### src/rtl/uart_tx_arbiter_if.sv
// ---------------------------------------------------------------------------
// uart_tx_arbiter_if
// Groups the requester-side and transmitter-side signals of the UART TX
// arbiter. The clock and reset stay as plain ports on the arbiter.
//
// Signals:
//   req[3:0]        per-requester byte-send request (level)
//   req_data[31:0]  byte for requester i on bits [8i+7:8i]
//   gnt[3:0]        one-hot, one-cycle grant pulse (data captured)
//   done[3:0]       one-hot, one-cycle pulse when requester's byte is sent
//   tx_enable       start strobe to the transmitter (level)
//   TX_BYTE[7:0]    byte presented to the transmitter
//   TX_BUSSY        transmitter busy
//   TX_VALID        transmitter completion pulse
//   arb_busy        high whenever the arbiter is not idle
//   owner[1:0]      index of current/last granted requester
//   timeout_err     one-cycle pulse when a byte is aborted by the timeout
//
// Modports:
//   slave  - the arbiter itself
//   master - the environment (requesters plus transmitter)
// ---------------------------------------------------------------------------
interface uart_tx_arbiter_if;
    logic [3:0]  req;
    logic [31:0] req_data;
    logic [3:0]  gnt;
    logic [3:0]  done;
    logic        tx_enable;
    logic [7:0]  TX_BYTE;
    logic        TX_BUSSY;
    logic        TX_VALID;
    logic        arb_busy;
    logic [1:0]  owner;
    logic        timeout_err;

    modport slave (
        input  req, req_data, TX_BUSSY, TX_VALID,
        output gnt, done, tx_enable, TX_BYTE, arb_busy, owner, timeout_err
    );

    modport master (
        output req, req_data, TX_BUSSY, TX_VALID,
        input  gnt, done, tx_enable, TX_BYTE, arb_busy, owner, timeout_err
    );
endinterface

### src/rtl/uart_tx_arbiter.sv
// ---------------------------------------------------------------------------
// uart_tx_arbiter
// Round-robin arbiter sharing one UART transmitter among four requesters.
// In IDLE a pending request is granted (search order last+1 .. last), its
// byte is captured onto TX_BYTE, and the FSM walks START -> SEND -> IDLE
// following the transmitter's TX_BUSSY / TX_VALID handshake.
//
// Ports:
//   clk  - system clock, all logic on the rising edge
//   rst  - synchronous, active-high reset
//   bus  - uart_tx_arbiter_if.slave (req, req_data, gnt, done, tx_enable,
//          TX_BYTE, TX_BUSSY, TX_VALID, arb_busy, owner, timeout_err)
//
// Parameters:
//   TIMEOUT_CYCLES - cycle limit per byte in START+SEND (timeout build only)
//
// Build option:
//   UART_ARB_TIMEOUT_EN - when defined, a per-byte cycle counter aborts a
//   stalled byte after TIMEOUT_CYCLES cycles and pulses timeout_err. When
//   undefined there is no counter, timeout_err is tied low and the FSM
//   waits indefinitely for the transmitter.
// ---------------------------------------------------------------------------
module uart_tx_arbiter #(
    parameter int unsigned TIMEOUT_CYCLES = 65536
) (
    input  logic              clk,
    input  logic              rst,
    uart_tx_arbiter_if.slave  bus
);

    localparam logic [1:0] ST_IDLE  = 2'd0;
    localparam logic [1:0] ST_START = 2'd1;
    localparam logic [1:0] ST_SEND  = 2'd2;

    // The timeout needs at least one START cycle before the abort point.
    if (TIMEOUT_CYCLES < 2) begin : g_bad_timeout
        $error("uart_tx_arbiter: TIMEOUT_CYCLES must be at least 2");
    end

    logic [1:0] state_q, state_d;
    logic [3:0] gnt_q, gnt_d;
    logic [3:0] done_q, done_d;
    logic [7:0] tx_byte_q, tx_byte_d;
    logic [1:0] owner_q, owner_d;
    logic [1:0] last_q, last_d;
    logic [1:0] winner;
    logic       timeout_hit;

    // Round-robin pick: scan from farthest (last+4 == last) down to nearest
    // (last+1) so the nearest pending requester after 'last' overwrites
    // the others and wins.
    always_comb begin
        winner = last_q;
        for (int k = 4; k >= 1; k--) begin
            if (bus.req[last_q + 2'(k)]) begin
                winner = last_q + 2'(k);
            end
        end
    end

    // Main FSM. gnt and done are one-cycle pulses, so they default to zero
    // and are only set on the edge that starts or finishes a byte. A
    // completion in SEND takes priority over a timeout in the same cycle.
    always_comb begin
        state_d   = state_q;
        gnt_d     = '0;
        done_d    = '0;
        tx_byte_d = tx_byte_q;
        owner_d   = owner_q;
        last_d    = last_q;
        case (state_q)
            ST_IDLE: begin
                if (|bus.req) begin
                    gnt_d[winner] = 1'b1;
                    tx_byte_d     = bus.req_data[{winner, 3'b000} +: 8];
                    owner_d       = winner;
                    last_d        = winner;
                    state_d       = ST_START;
                end
            end
            ST_START: begin
                if (timeout_hit) begin
                    state_d = ST_IDLE;
                end else if (bus.TX_BUSSY) begin
                    state_d = ST_SEND;
                end
            end
            ST_SEND: begin
                if (bus.TX_VALID) begin
                    done_d[owner_q] = 1'b1;
                    state_d         = ST_IDLE;
                end else if (timeout_hit) begin
                    state_d = ST_IDLE;
                end
            end
            default: begin
                state_d = ST_IDLE;
            end
        endcase
    end

    // State and output registers. Reset leaves last at 3 so requester 0
    // is first in line after reset.
    always_ff @(posedge clk) begin
        if (rst) begin
            state_q   <= ST_IDLE;
            gnt_q     <= '0;
            done_q    <= '0;
            tx_byte_q <= 8'h00;
            owner_q   <= 2'd0;
            last_q    <= 2'd3;
        end else begin
            state_q   <= state_d;
            gnt_q     <= gnt_d;
            done_q    <= done_d;
            tx_byte_q <= tx_byte_d;
            owner_q   <= owner_d;
            last_q    <= last_d;
        end
    end

`ifdef UART_ARB_TIMEOUT_EN
    localparam int CNT_W = (TIMEOUT_CYCLES > 2) ? $clog2(TIMEOUT_CYCLES) : 1;
    localparam logic [CNT_W-1:0] CNT_LAST = CNT_W'(TIMEOUT_CYCLES - 1);

    logic [CNT_W-1:0] tmo_cnt_q, tmo_cnt_d;
    logic             timeout_err_q, timeout_err_d;

    // The counter sits at zero in IDLE, so it is already clear on the
    // grant edge and counts every START/SEND cycle of the byte.
    always_comb begin
        tmo_cnt_d = '0;
        if (state_q != ST_IDLE) begin
            tmo_cnt_d = tmo_cnt_q + 1'b1;
        end
    end

    assign timeout_hit   = (state_q != ST_IDLE) && (tmo_cnt_q == CNT_LAST);
    assign timeout_err_d = timeout_hit && !((state_q == ST_SEND) && bus.TX_VALID);

    // Timeout counter and the registered abort pulse.
    always_ff @(posedge clk) begin
        if (rst) begin
            tmo_cnt_q     <= '0;
            timeout_err_q <= 1'b0;
        end else begin
            tmo_cnt_q     <= tmo_cnt_d;
            timeout_err_q <= timeout_err_d;
        end
    end

    assign bus.timeout_err = timeout_err_q;
`else
    assign timeout_hit     = 1'b0;
    assign bus.timeout_err = 1'b0;
`endif

    assign bus.gnt       = gnt_q;
    assign bus.done      = done_q;
    assign bus.TX_BYTE   = tx_byte_q;
    assign bus.owner     = owner_q;
    assign bus.tx_enable = (state_q == ST_START);
    assign bus.arb_busy  = (state_q != ST_IDLE);

endmodule

### src/flat_wrapper.sv
// flat-port wrapper written by rule: the top's interface ports become plain ports
module uart_tx_arbiter_flat 
#(
    parameter int unsigned TIMEOUT_CYCLES = 65536
)
  (clk, rst, bus_req, bus_req_data, bus_TX_BUSSY, bus_TX_VALID, bus_gnt, bus_done, bus_tx_enable, bus_TX_BYTE, bus_arb_busy, bus_owner, bus_timeout_err);
  uart_tx_arbiter_if bus_i ();
  input  logic clk;
  input  logic rst;
  input wire logic [$bits(bus_i.req)-1:0] bus_req;
  input wire logic [$bits(bus_i.req_data)-1:0] bus_req_data;
  input wire logic [$bits(bus_i.TX_BUSSY)-1:0] bus_TX_BUSSY;
  input wire logic [$bits(bus_i.TX_VALID)-1:0] bus_TX_VALID;
  output wire logic [$bits(bus_i.gnt)-1:0] bus_gnt;
  output wire logic [$bits(bus_i.done)-1:0] bus_done;
  output wire logic [$bits(bus_i.tx_enable)-1:0] bus_tx_enable;
  output wire logic [$bits(bus_i.TX_BYTE)-1:0] bus_TX_BYTE;
  output wire logic [$bits(bus_i.arb_busy)-1:0] bus_arb_busy;
  output wire logic [$bits(bus_i.owner)-1:0] bus_owner;
  output wire logic [$bits(bus_i.timeout_err)-1:0] bus_timeout_err;
  assign bus_i.req = bus_req;
  assign bus_i.req_data = bus_req_data;
  assign bus_i.TX_BUSSY = bus_TX_BUSSY;
  assign bus_i.TX_VALID = bus_TX_VALID;
  assign bus_gnt = bus_i.gnt;
  assign bus_done = bus_i.done;
  assign bus_tx_enable = bus_i.tx_enable;
  assign bus_TX_BYTE = bus_i.TX_BYTE;
  assign bus_arb_busy = bus_i.arb_busy;
  assign bus_owner = bus_i.owner;
  assign bus_timeout_err = bus_i.timeout_err;
  uart_tx_arbiter #(.TIMEOUT_CYCLES(TIMEOUT_CYCLES)) u_core (.clk(clk), .rst(rst), .bus(bus_i));
endmodule
### config.mk
export PLATFORM = ihp-sg13g2
export DESIGN_NAME = uart_tx_arbiter_flat
export DESIGN_NICKNAME = d
export VERILOG_FILES = /design/src/rtl/uart_tx_arbiter_if.sv /design/src/rtl/uart_tx_arbiter.sv /design/src/flat_wrapper.sv
export SDC_FILE = /design/constraint.sdc
export NUM_CORES = 1
export LEC_CHECK = 0
export BUFFER_PORTS_ARGS = -buffer_cell sg13g2_buf_2
export CORE_UTILIZATION = 48
export DETAILED_ROUTE_END_ITERATION = 10
export GPL_TIMING_DRIVEN = 0
export PLACE_DENSITY = 0.8
export SLEW_MARGIN = 15
export SYNTH_ARGS = -nofsm -noshare
export SYNTH_HDL_FRONTEND = slang
export SYNTH_SLANG_ARGS = --single-unit
### constraint.sdc
create_clock -name clk -period 1.4 [get_ports clk]
set_clock_uncertainty 0.15 [all_clocks]
set_input_delay 0.14 -clock clk [delete_from_list [all_inputs] [get_ports clk]]
set_output_delay 0.14 -clock clk [all_outputs]
set_load 0.03 [all_outputs]
==> impl_metrics.toml, run 1 <==
[detailed_routing]
initialDrtViolationCount = 56
wl_per_cell_um = 20.7
route.antenna.remaining_nets = 0
drt_drc_violations_left = 0
vias_per_cell = 4.82
vias = 1214
detail_route.first_pass.iterations = 4
drt-total-wl_um = 5210
wl_metal2_um = 2810
dr_wl_metal3_um = 2320
detailroute.wirelength.metal4_um = 79

[timing]
worst-slew-pin-transition_ns = 0.311
timing.final.hold_violations = 0
post-route-min-period_ns = 1.39
post-route-period-util_pct = 99.1
max_freq_mhz = 721
fin_ws_ns = 0.0122
max-slew-margin-rel_pct = 87.6
setup-violations-final = 0
maxSlewViolCount = 0
finalHoldWorstSlack_ns = 0.0381
max_fanout_violation_count = 0
grt_setup_unrepaired = "yes"

[worst_setup_path]
timing.rr.end = "u_core.bus.TX_BYTE[6]"
timing.critical_path.from_type = "flip-flop"
timing.setup.critical_path_class = "flip-flop to flip-flop"
critPathRequiredTime_ns = 1.32
reg2reg_from = "u_core.last_q[0]"
crit_path_max_fanout = 7
worst-endpoint-arrival_ns = 1.31
depth_of_the_worst_register_to_register_path = 8
ff2ff_setup_slack_ns = 0.01
worstSetupEndpointType = "flip-flop"

[cells_and_area]
finalInstanceArea_sq_um = 3260
final_core_util_pct = 74.5
num-fill-cells = 213
drive_above_1_share_pct = 28.6
regArea_sq_um = 1080
insertedDiodeCount = 0
final_net_count = 292
multi_input_comb_area_sq_um = 894
syn2layout_area_growth_pct = 44.6

[floorplanning]
die_w_um = 104
die_height_um = 104
n_tap_cell = 0
rows = 17
design.core.area_sq_um = 4380
die_area_sq_um = 10700
boundaryPins = 61
floorplan.initialDensity_pct = 51.5

[grt]
grt_use_metal3_pct = 11.0
grt_use_total_pct = 6.74
global_route.overflow_total = 0
grt_first_pass_wirelength_um = 7920
metal4_usage_pct = 0
grt_start_max_net_pins = 9
first_global_vias = 1280
number_of_antenna_violations_at_the_first_check_in_global_routing = 0
metal2_usage_pct = 16.7
globalRoute.busiestLayer = "Metal2"

[logic_synthesis]
synth-main-ff-cell = "dfrbpq_1"
synth.cell_area_sq_um = 2260
ys_types = 22
synth.yosys.seq_area_share_pct = 47.8
synth_warnings = 1
number_of_synthesized_register_bits = 22
syn_avg_cell_area_sq_um = 15.6
synthesis.instances = 145

[power]
power.leakage_nw = 89.5
worst_ir_drop_vdd_uv = 3730
power_density_nw_per_um2 = 502
report.power.total_mw = 1.64

[placed_design]
place_worst_setup_slack_ns = -0.437
placedInstanceArea_sq_um = 2990
gp_congestion = 0.587
detailed_place_hpwl_um = 4110
io_buffers = 59

[outcome]
result_of_the_run = "finished clean"

[worst_hold_path]
min_from = "bus_req_data[10]"
worst_hold_path.endpoint = "u_core.bus.TX_BYTE[2]"
worstHoldPathType = "input port to flip-flop"
hold_path_depth = 4

[clock_network]
cts_htree_levels = 2
clock_insertion_delay_at_the_later_pin_of_the_skew_report_ns = 0.21
cts-buffers-inserted = 5
clock-sinks = 22
cts-root-to-sink-buffers = 2
cts.reportedPaths.clkPinSlew_ns = 0.07
clk_root_buffer_cell = "buf_2"
tritoncts = "built"

[job]
drv_cap = 0
[how the worst max path moves through the flow]
stage,to,start,depth (start not counted),slack [ns]
finish,u_core.bus.TX_BYTE[6],u_core.last_q[0],8,0.01
global route,u_core.bus.TX_BYTE[5],u_core.last_q[0],8,-0.07
CTS,u_core.bus.TX_BYTE[6],u_core.last_q[0],9,0.01
detailed placement,u_core.bus.TX_BYTE[4],bus_req[3],10,-0.44
global placement,u_core.bus.TX_BYTE[4],bus_req[3],8,0.12
floorplan,u_core.bus.TX_BYTE[2],u_core.last_q[0],7,0.22
[what timing repair did]
| item | CTS | global route |
|---|---|---|
| hold buffers | 4 | 0 |
| resized for setup | 7 | 6 |
| hold endpoints to repair | 2 | 0 |
| setup buffers | 1 | 11 |
| pin swaps | 0 | 5 |
| setup endpoints to repair | 14 | 8 |
[logic make-up (layout without fill, tap and decap cells)]
kind of cell / Yosys count / count (layout) / share of synthesized area, %
and+or+nand+nor: 34 / 34 / 13.5
AOI/OAI and AO/OA: 27 / 27 / 13.0
muxes: 16 / 16 / 12.9
buffers and inverters: 44 / 130 / 12.2
other: 2 / 23 / 0.644
DFF: 22 / 22 / 47.8
[layout by cell type (no fill, tap or decap)]
cell type	instances
a221oi_1	8
dlygate4sd3_1	4
tiehi	22
buf_8	1
nor2_1	10
nand2_1	1
nor3_1	1
a21o_1	1
o21ai_1	16
dfrbpq_1	21
nor4_1	2
nor2b_2	1
buf_16	2
nor2b_1	2
inv_1	39
and3_1	4
mux2_1	16
tielo	1
dfrbpq_2	1
nand2b_1	3
nor2_2	1
a21oi_1	2
or2_1	2
nand3_1	1
and2_1	6
buf_2	66
buf_1	18
[flip-flops by register name, summed over array words and instances, names as in the netlist]
| signal | count |
|---|---|
| u_core.last_q | 2 |
| u_core.bus.gnt | 4 |
| u_core.state_q | 2 |
| u_core.bus.owner | 2 |
| u_core.bus.done | 4 |
| u_core.bus.TX_BYTE | 8 |
[cell usage after synthesis, types with 2 or more instances]
library cell | count | share of area [%]
mux2_1 | 16 | 13
nor4_1 | 2 | 0.97
dfrbpq_1 | 22 | 48
and3_1 | 4 | 2.3
nand2b_1 | 3 | 1.2
a21oi_1 | 2 | 0.80
buf_1 | 5 | 1.6
a221oi_1 | 8 | 5.1
or2_1 | 2 | 0.80
and2_1 | 6 | 2.4
o21ai_1 | 16 | 6.4
inv_1 | 37 | 8.9
nor2b_1 | 3 | 1.2
nor2_1 | 11 | 3.5
[worst max-delay path: stages, from the launching register on]
cell and delay (ns):
dfrbpq_2 0.22, nand2b_1 0.09, a21o_1 0.11, nand3_1 0.15, buf_8 0.14, buf_16 0.08
buf_16 0.07, mux2_1 0.12, a221oi_1 0.13
[metrics by stage]
stage / instances / TNS [ns]
floorplan: 166 / 0
global placement: 225 / 0
detailed placement: 231 / -4.20
CTS: 243 / 0
global route: 252 / -0.318
finish: 252 / 0
[report_power, final]
part / internal, mW / switching (mW) / total (mW)
logic: 0.240 / 0.231 / 0.471
registers: 0.928 / 0.0275 / 0.956
clock network: 0.0757 / 0.135 / 0.211
[metal layers]
metal	vias up	part of all wire (%)
Metal1	676	-
Metal2	521	54
Metal3	17	45
Metal4	0	1.5
Metal5	-	0
[final cells by class]
| class | instances | share of cell area (%) |
|---|---|---|
| plain buffers | 6 | 2.50 |
| clock inverters | 2 | 0.334 |
| flip-flops and latches | 22 | 33.1 |
| repair buffers | 80 | 24.0 |
| tie cells | 23 | 5.12 |
| clock buffers | 5 | 1.39 |
| inverters | 37 | 6.17 |
| multi-input cells | 77 | 27.4 |
No activity file was read; power rests on OpenSTA's default activity.
==> inputs of run 2 (changes only) <==
==> constraint.sdc (replaced) <==
create_clock -name clk -period 1.4 [get_ports clk]
set_clock_uncertainty 0.15 [all_clocks]
set_input_delay 0.07 -clock clk [delete_from_list [all_inputs] [get_ports clk]]
set_output_delay 0.07 -clock clk [all_outputs]
set_load 0.03 [all_outputs]
==> run 2 against run 1 <==
  * The flow now finishes with violations (setup timing)
  * Sequential share of layout area down 5.1 points
  * Wire length up 62%
  * Clock-buffer cell count unchanged
  * Core utilization up 13 points
  * Critical path depth down 2
  * Power up 8.3%
  * Via count up 36%
  * Clock power up 2%
==> impl_metrics.toml, run 2 (same netlist as run 1, synthesis figures left out) <==
[clock_network]
clk_root_buffer_cell = "buf_2"
cts.reportedPaths.clkPinSlew_ns = 0.07
clock-sinks = 22
clock_insertion_delay_at_the_later_pin_of_the_skew_report_ns = 0.20
cts-buffers-inserted = 5
tritoncts = "built"
cts_htree_levels = 2
cts-root-to-sink-buffers = 2

[cells_and_area]
largest_reg_flops = 8
finalInstanceArea_sq_um = 3850
syn2layout_area_growth_pct = 70.7
final_net_count = 326
insertedDiodeCount = 0
drive_above_1_share_pct = 26.6
layout_commonest_cell = "buf_2"
num-fill-cells = 115
final_core_util_pct = 87.9
mostFrequentLayoutCells = "67 x buf_2, 39 x inv_1, 37 x dlygate4sd3_1, 22 x tiehi, 21 x dfrbpq_1"

[worst_setup_path]
worst-path-buf-inv = 2
critPathRequiredTime_ns = 1.30
ff2ff_setup_slack_ns = -0.07
startpoint = "u_core.state_q[0]"
endpoint = "u_core.bus.TX_BYTE[3]"
reg2reg_from = "u_core.state_q[0]"
crit_path_max_fanout = 8
depth_of_the_worst_register_to_register_path = 6
critical_path.top_delay_family = "buffers and inverters"
worst-endpoint-arrival_ns = 1.36
timing.rr.end = "u_core.bus.TX_BYTE[3]"
timing.setup.critical_path_class = "flip-flop to flip-flop"
crit_path_max_incr_delay_ns = 0.21
path_cells = "or2_1, nor2_1, buf_1, buf_1, o21ai_1, a221oi_1"
path_common_cell = "buf_1"
critical-path-slowest-cell = "dfrbpq_1"
worstSetupEndpointType = "flip-flop"
timing.critical_path.from_type = "flip-flop"
worstSetupPathDepth = 6

[detailed_routing]
initialDrtViolationCount = 190
detail_route.first_pass.iterations = 5
wl_per_cell_um = 29.6
vias = 1653
route.antenna.remaining_nets = 0
drt-total-wl_um = 8470
vias_per_cell = 5.78
drt_drc_violations_left = 0

[grt]
grt_use_total_pct = 9.65
global_route.overflow_total = 0
grt_first_pass_wirelength_um = 11200
first_global_vias = 1576
number_of_antenna_violations_at_the_first_check_in_global_routing = 0
grt_start_max_net_pins = 9

[floorplanning]
design.core.area_sq_um = 4380
die_w_um = 104
boundaryPins = 61
die_area_sq_um = 10700
die_height_um = 104
rows = 17
floorplan.initialDensity_pct = 51.5
n_tap_cell = 0

[timing]
max_fanout_violation_count = 0
max_freq_mhz = 683
post-route-min-period_ns = 1.47
timing.final.hold_violations = 0
maxSlewViolCount = 0
max-slew-margin-rel_pct = 87.6
setup-violations-final = 8
fin_ws_ns = -0.0650
finalHoldWorstSlack_ns = 0.197
grt_setup_unrepaired = "yes"
post-route-period-util_pct = 105
worst-slew-pin-transition_ns = 0.311

[placed_design]
detailed_place_hpwl_um = 4110
io_buffers = 59
place_worst_setup_slack_ns = -0.411
gp_congestion = 0.587
placedInstanceArea_sq_um = 2990

[job]
drv_cap = 0

[power]
swShare_pct = 26.0
power_report.internal_total_mw = 1.31
comb_power_share_pct = 33.7
power.sequential.fraction_pct = 54.2
worst_ir_drop_vdd_uv = 3130
power.switching_uw = 462
power_frac_clock_pct = 12.1
power.leakage_nw = 78.4
power_density_nw_per_um2 = 461

[worst_hold_path]
worstHoldPathType = "flip-flop to flip-flop"

[outcome]
failing_checks = "setup timing"
result_of_the_run = "complete, but fails checks"
-- run 2: final cells by class --
class / count / area (sq um) / share of cell area (%)
inverter: 37 / 201 / 5.23
clock inverter: 2 / 10.9 / 0.283
buffer: 7 / 96.2 / 2.50
multi-input combinational: 77 / 898 / 23.3
clock buffer: 5 / 45.4 / 1.18
tie: 23 / 167 / 4.34
timing repair buffer: 113 / 1350 / 35.1
sequential: 22 / 1080 / 28.0
-- run 2: metal layers --
layer	GRT usage [%]	wire length, um	vias to the layer above
Metal1	-	-	741
Metal2	25.3	3990	764
Metal3	14.1	3520	146
Metal4	0.820	948	2
Metal5	0	6	-
-- run 2: worst min-delay path by stage --
| stage | slack, ns | start | end | cells after the start |
|---|---|---|---|---|
| 2_1_floorplan | -0.03 | rst | u_core.state_q[0] | 1 |
| 3_3_place_gp | 0.08 | rst | u_core.state_q[0] | 2 |
| 3_5_place_dp | 0.09 | rst | u_core.state_q[0] | 2 |
| 4_1_cts | 0.14 | bus_req[0] | u_core.bus.owner[0] | 5 |
| 5_1_grt | 0.21 | bus_req[0] | u_core.bus.owner[0] | 5 |
| 6_report | 0.20 | u_core.bus.owner[1] | u_core.bus.done[2] | 1 |
-- run 2: worst register-to-register path, stage by stage, from the launching register on --
cell and delay [ns]:
dfrbpq_1 0.21, or2_1 0.14, nor2_1 0.19, buf_1 0.16, buf_1 0.20, o21ai_1 0.11, a221oi_1 0.14
-- run 2: repair_timing --
item                                    4_1_cts  5_1_grt
resized for setup                             7       10
setup buffers                                 1       11
hold endpoints to repair                     16        0
pin swaps                                     0        4
endpoints found under the setup margin       14       13
hold buffers                                 37        0
-- run 2: power groups by stage --
| stage | Sequential [mW] | Combinational (mW) | Clock, mW |
|---|---|---|---|
| after floorplan | 1.02 | 0.204 | 0 |
| after global placement | 0.967 | 0.375 | 0 |
| after detailed placement | 0.970 | 0.397 | 0 |
| after CTS | 0.955 | 0.484 | 0.217 |
| after global routing | 0.964 | 0.626 | 0.242 |
| final | 0.961 | 0.598 | 0.215 |
-- run 2: through the flow --
| stage | std cells | total power [mW] | setup TNS, ns |
|---|---|---|---|
| final | 286 | 1.77 | -0.188 |
| after global routing | 286 | 1.83 | -0.927 |
| after CTS | 276 | 1.66 | 0 |
| after detailed placement | 231 | 1.37 | -3.84 |
| after global placement | 225 | 1.34 | 0 |
| after floorplan | 166 | 1.22 | 0 |
==> inputs of run 3 (changes only) <==
--- a/config.mk
+++ b/config.mk
@@ -5,12 +5,14 @@
 export SDC_FILE = /design/constraint.sdc
 export NUM_CORES = 1
 export LEC_CHECK = 0
+export ABC_AREA = 1
 export BUFFER_PORTS_ARGS = -buffer_cell sg13g2_buf_2
-export CORE_UTILIZATION = 48
+export CORE_UTILIZATION = 50
 export DETAILED_ROUTE_END_ITERATION = 10
 export GPL_TIMING_DRIVEN = 0
-export PLACE_DENSITY = 0.8
+export PLACE_DENSITY = 0.81
 export SLEW_MARGIN = 15
 export SYNTH_ARGS = -nofsm -noshare
 export SYNTH_HDL_FRONTEND = slang
 export SYNTH_SLANG_ARGS = --single-unit
+export TNS_END_PERCENT = 20
==> run 3 against run 2 <==
  * The run still ends with setup timing unresolved
  * Wire length fell by 24%
  * Die area increased by 4.1%
  * Area after synthesis is 11% higher
  * Hold slack got worse by 0.19 ns
  * Clock power increased by 33%
  * Register-to-register slack got worse by 0.12 ns
  * Final cell count rose by 5.6%
  * Combinational power rose by 150%
  * Largest power group is now combinational logic
  * Highest routed layer is now Metal4
==> impl_metrics.toml, run 3 <==
[detailed_routing]
drt_drc_violations_left = 0
route.antenna.remaining_nets = 0
drt-total-wl_um = 6470
wl_per_cell_um = 21.4
detail_route.first_pass.iterations = 4
vias = 1545
vias_per_cell = 5.12
initialDrtViolationCount = 85

[logic_synthesis]
synthDominantAreaCellType = "dfrbpq_1"
syn_avg_cell_area_sq_um = 13.6
synth-main-ff-cell = "dfrbpq_1"
synth.yosys.seq_area_share_pct = 43.2
ys_types = 24
number_of_synthesized_register_bits = 22
synth_commonest_cells = "31 x nand3_1, 24 x nand2_1, 22 x a21oi_1, 22 x dfrbpq_1, 19 x inv_1"
synthesis.instances = 183
yosysMostFrequentCell = "nand3_1"
synth_warnings = 1
yosysTopAreaCellShare_pct = 43.2
synth.cell_area_sq_um = 2500
synth.top_cells.by_area = "dfrbpq_1 43%, nand3_1 11%, a21oi_1 8.0%"

[worst_hold_path]
worstHoldPathType = "input port to flip-flop"
hold_path_depth = 4
min_from = "bus_req_data[26]"
worst_hold_path.endpoint = "u_core.bus.TX_BYTE[2]"

[timing]
timing.final.hold_violations = 0
fin_ws_ns = -0.185
worst-slew-pin-transition_ns = 0.243
setup-violations-final = 15
finalHoldWorstSlack_ns = 0.00312
post-route-period-util_pct = 113
maxSlewViolCount = 0
max_freq_mhz = 631
grt_setup_unrepaired = "yes"
max_fanout_violation_count = 0
max-slew-margin-rel_pct = 90.3
post-route-min-period_ns = 1.58

[grt]
first_global_vias = 1626
number_of_antenna_violations_at_the_first_check_in_global_routing = 0
grt_start_max_net_pins = 9
grt_use_total_pct = 8.38
grt_first_pass_wirelength_um = 9960
global_route.overflow_total = 0

[worst_setup_path]
timing.rr.end = "u_core.bus.TX_BYTE[5]"
critical-path-slowest-cell = "dfrbpq_2"
crit_path_max_incr_delay_ns = 0.21
path_common_cell = "nand2_2"
timing.critical_path.from_type = "flip-flop"
depth_of_the_worst_register_to_register_path = 16
critPathRequiredTime_ns = 1.33
worstSetupEndpointType = "flip-flop"
crit_path_max_fanout = 8
path_cells = "buf_16, buf_16, xor2_1, nor2_2, nor2_2, nand2_2, nand2_2, nand2_2, nand2_2, buf_8, buf_2, nand2_2, nor2b_2, nor2_2, nor2b_1, nor2b_1"
ff2ff_setup_slack_ns = -0.18
reg2reg_from = "u_core.last_q[0]"
timing.setup.critical_path_class = "flip-flop to flip-flop"
worst-endpoint-arrival_ns = 1.51

[floorplanning]
die_w_um = 106
design.core.area_sq_um = 4770
n_tap_cell = 0
floorplan.initialDensity_pct = 52.4
die_height_um = 106
rows = 18
die_area_sq_um = 11200
boundaryPins = 61

[clock_network]
cts-buffers-inserted = 5
cts-root-to-sink-buffers = 2
tritoncts = "built"
cts_htree_levels = 2
clock_insertion_delay_at_the_later_pin_of_the_skew_report_ns = 0.20
cts.reportedPaths.clkPinSlew_ns = 0.05
clock-sinks = 22
clk_root_buffer_cell = "buf_4"

[placed_design]
place_worst_setup_slack_ns = -0.638
gp_congestion = 0.495
io_buffers = 59
detailed_place_hpwl_um = 4610

[cells_and_area]
largest_reg_flops = 8
regArea_sq_um = 1080
multi_input_comb_area_sq_um = 1230
layout_commonest_cell = "buf_2"
final_net_count = 342
drive_above_1_share_pct = 33.4
num-fill-cells = 219
mostFrequentLayoutCells = "64 x buf_2, 31 x nand3_1, 22 x tiehi"
final_core_util_pct = 78.8
syn2layout_area_growth_pct = 50.6
insertedDiodeCount = 0

[job]
drv_cap = 0

[power]
worst_ir_drop_vdd_uv = 15300
report.power.total_mw = 2.83
power.leakage_nw = 89.7
power_density_nw_per_um2 = 754

[outcome]
failing_checks = "setup timing"
result_of_the_run = "complete, but fails checks"
-- run 3: changes by cell type after synthesis, moves of 8 or more --
| cell | before | now |
|---|---|---|
| a221oi_1 | 8 | 0 |
| nor2b_1 | 3 | 18 |
| inv_1 | 37 | 19 |
| o21ai_1 | 16 | 1 |
| mux2_1 | 16 | 0 |
| nand2_1 | 1 | 24 |
| a21oi_1 | 2 | 22 |
| nand3_1 | 1 | 31 |
-- run 3: cell type report --
type	count	area share [%]
inverter	19	2.75
tie	23	4.44
clock buffer	5	1.93
clock inverter	2	0.290
multi-input combinational	132	32.6
timing repair buffer	91	25.6
buffer	8	3.67
sequential	22	28.7
-- run 3: power by group --
group,switching (mW),internal [mW]
clock network,0.150,0.136
registers,0.0468,1.02
logic,0.780,0.706
total,0.976,1.86
-- run 3: kinds of logic after synthesis --
logic type / count (synthesis) / synth area share, %
simple gates: 107 / 37.9
buf+inv: 27 / 8.79
compound gates: 23 / 8.36
flops: 22 / 43.2
xor+xnor: 2 / 1.16
other cells: 2 / 0.581
-- run 3: layer usage --
metal / track usage [%] / wire (um) / up-vias
Metal3: 12.2 / 2690 / 49
Metal1: - / - / 826
Metal2: 22.2 / 3530 / 670
Metal4: 0.443 / 246 / 0
Metal5: 0 / 0 / -
-- run 3: what timing repair did --
item | CTS | global route
hold buffers | 7 | 1
pin swaps | 10 | 8
resized for setup | 24 | 8
endpoints found under the setup margin | 16 | 16
hold endpoints to repair | 10 | 1
setup buffers | 17 | 0
-- run 3: worst max-delay path by stage --
| stage | startpoint | endpoint | slack (ns) | depth (start not counted) |
|---|---|---|---|---|
| 6_report | u_core.last_q[0] | u_core.bus.TX_BYTE[5] | -0.18 | 16 |
| 5_1_grt | u_core.last_q[0] | u_core.bus.TX_BYTE[5] | -0.29 | 16 |
| 4_1_cts | u_core.last_q[0] | u_core.bus.TX_BYTE[5] | -0.14 | 17 |
| 3_5_place_dp | u_core.last_q[0] | u_core.bus.TX_BYTE[5] | -0.64 | 16 |
| 3_3_place_gp | u_core.last_q[0] | u_core.bus.TX_BYTE[1] | -0.14 | 13 |
| 2_1_floorplan | u_core.last_q[0] | u_core.bus.TX_BYTE[1] | 0.02 | 12 |
-- run 3: per-stage QoR --
step / std cells / cell area, sq um / setup TNS [ns]
global route: 302 / 3760 / -3.12
global placement: 263 / 3180 / -1.06
floorplan: 204 / 2650 / 0
detailed placement: 271 / 3240 / -6.68
CTS: 302 / 3720 / -1.14
finish: 302 / 3760 / -1.42
-- run 3: worst max-delay path, delay by kind of cell (launching register included) --
kind,cells,cell delay [ns]
buf+inv,4,0.31
flops,1,0.21
simple gates,11,0.66
xor+xnor,1,0.13
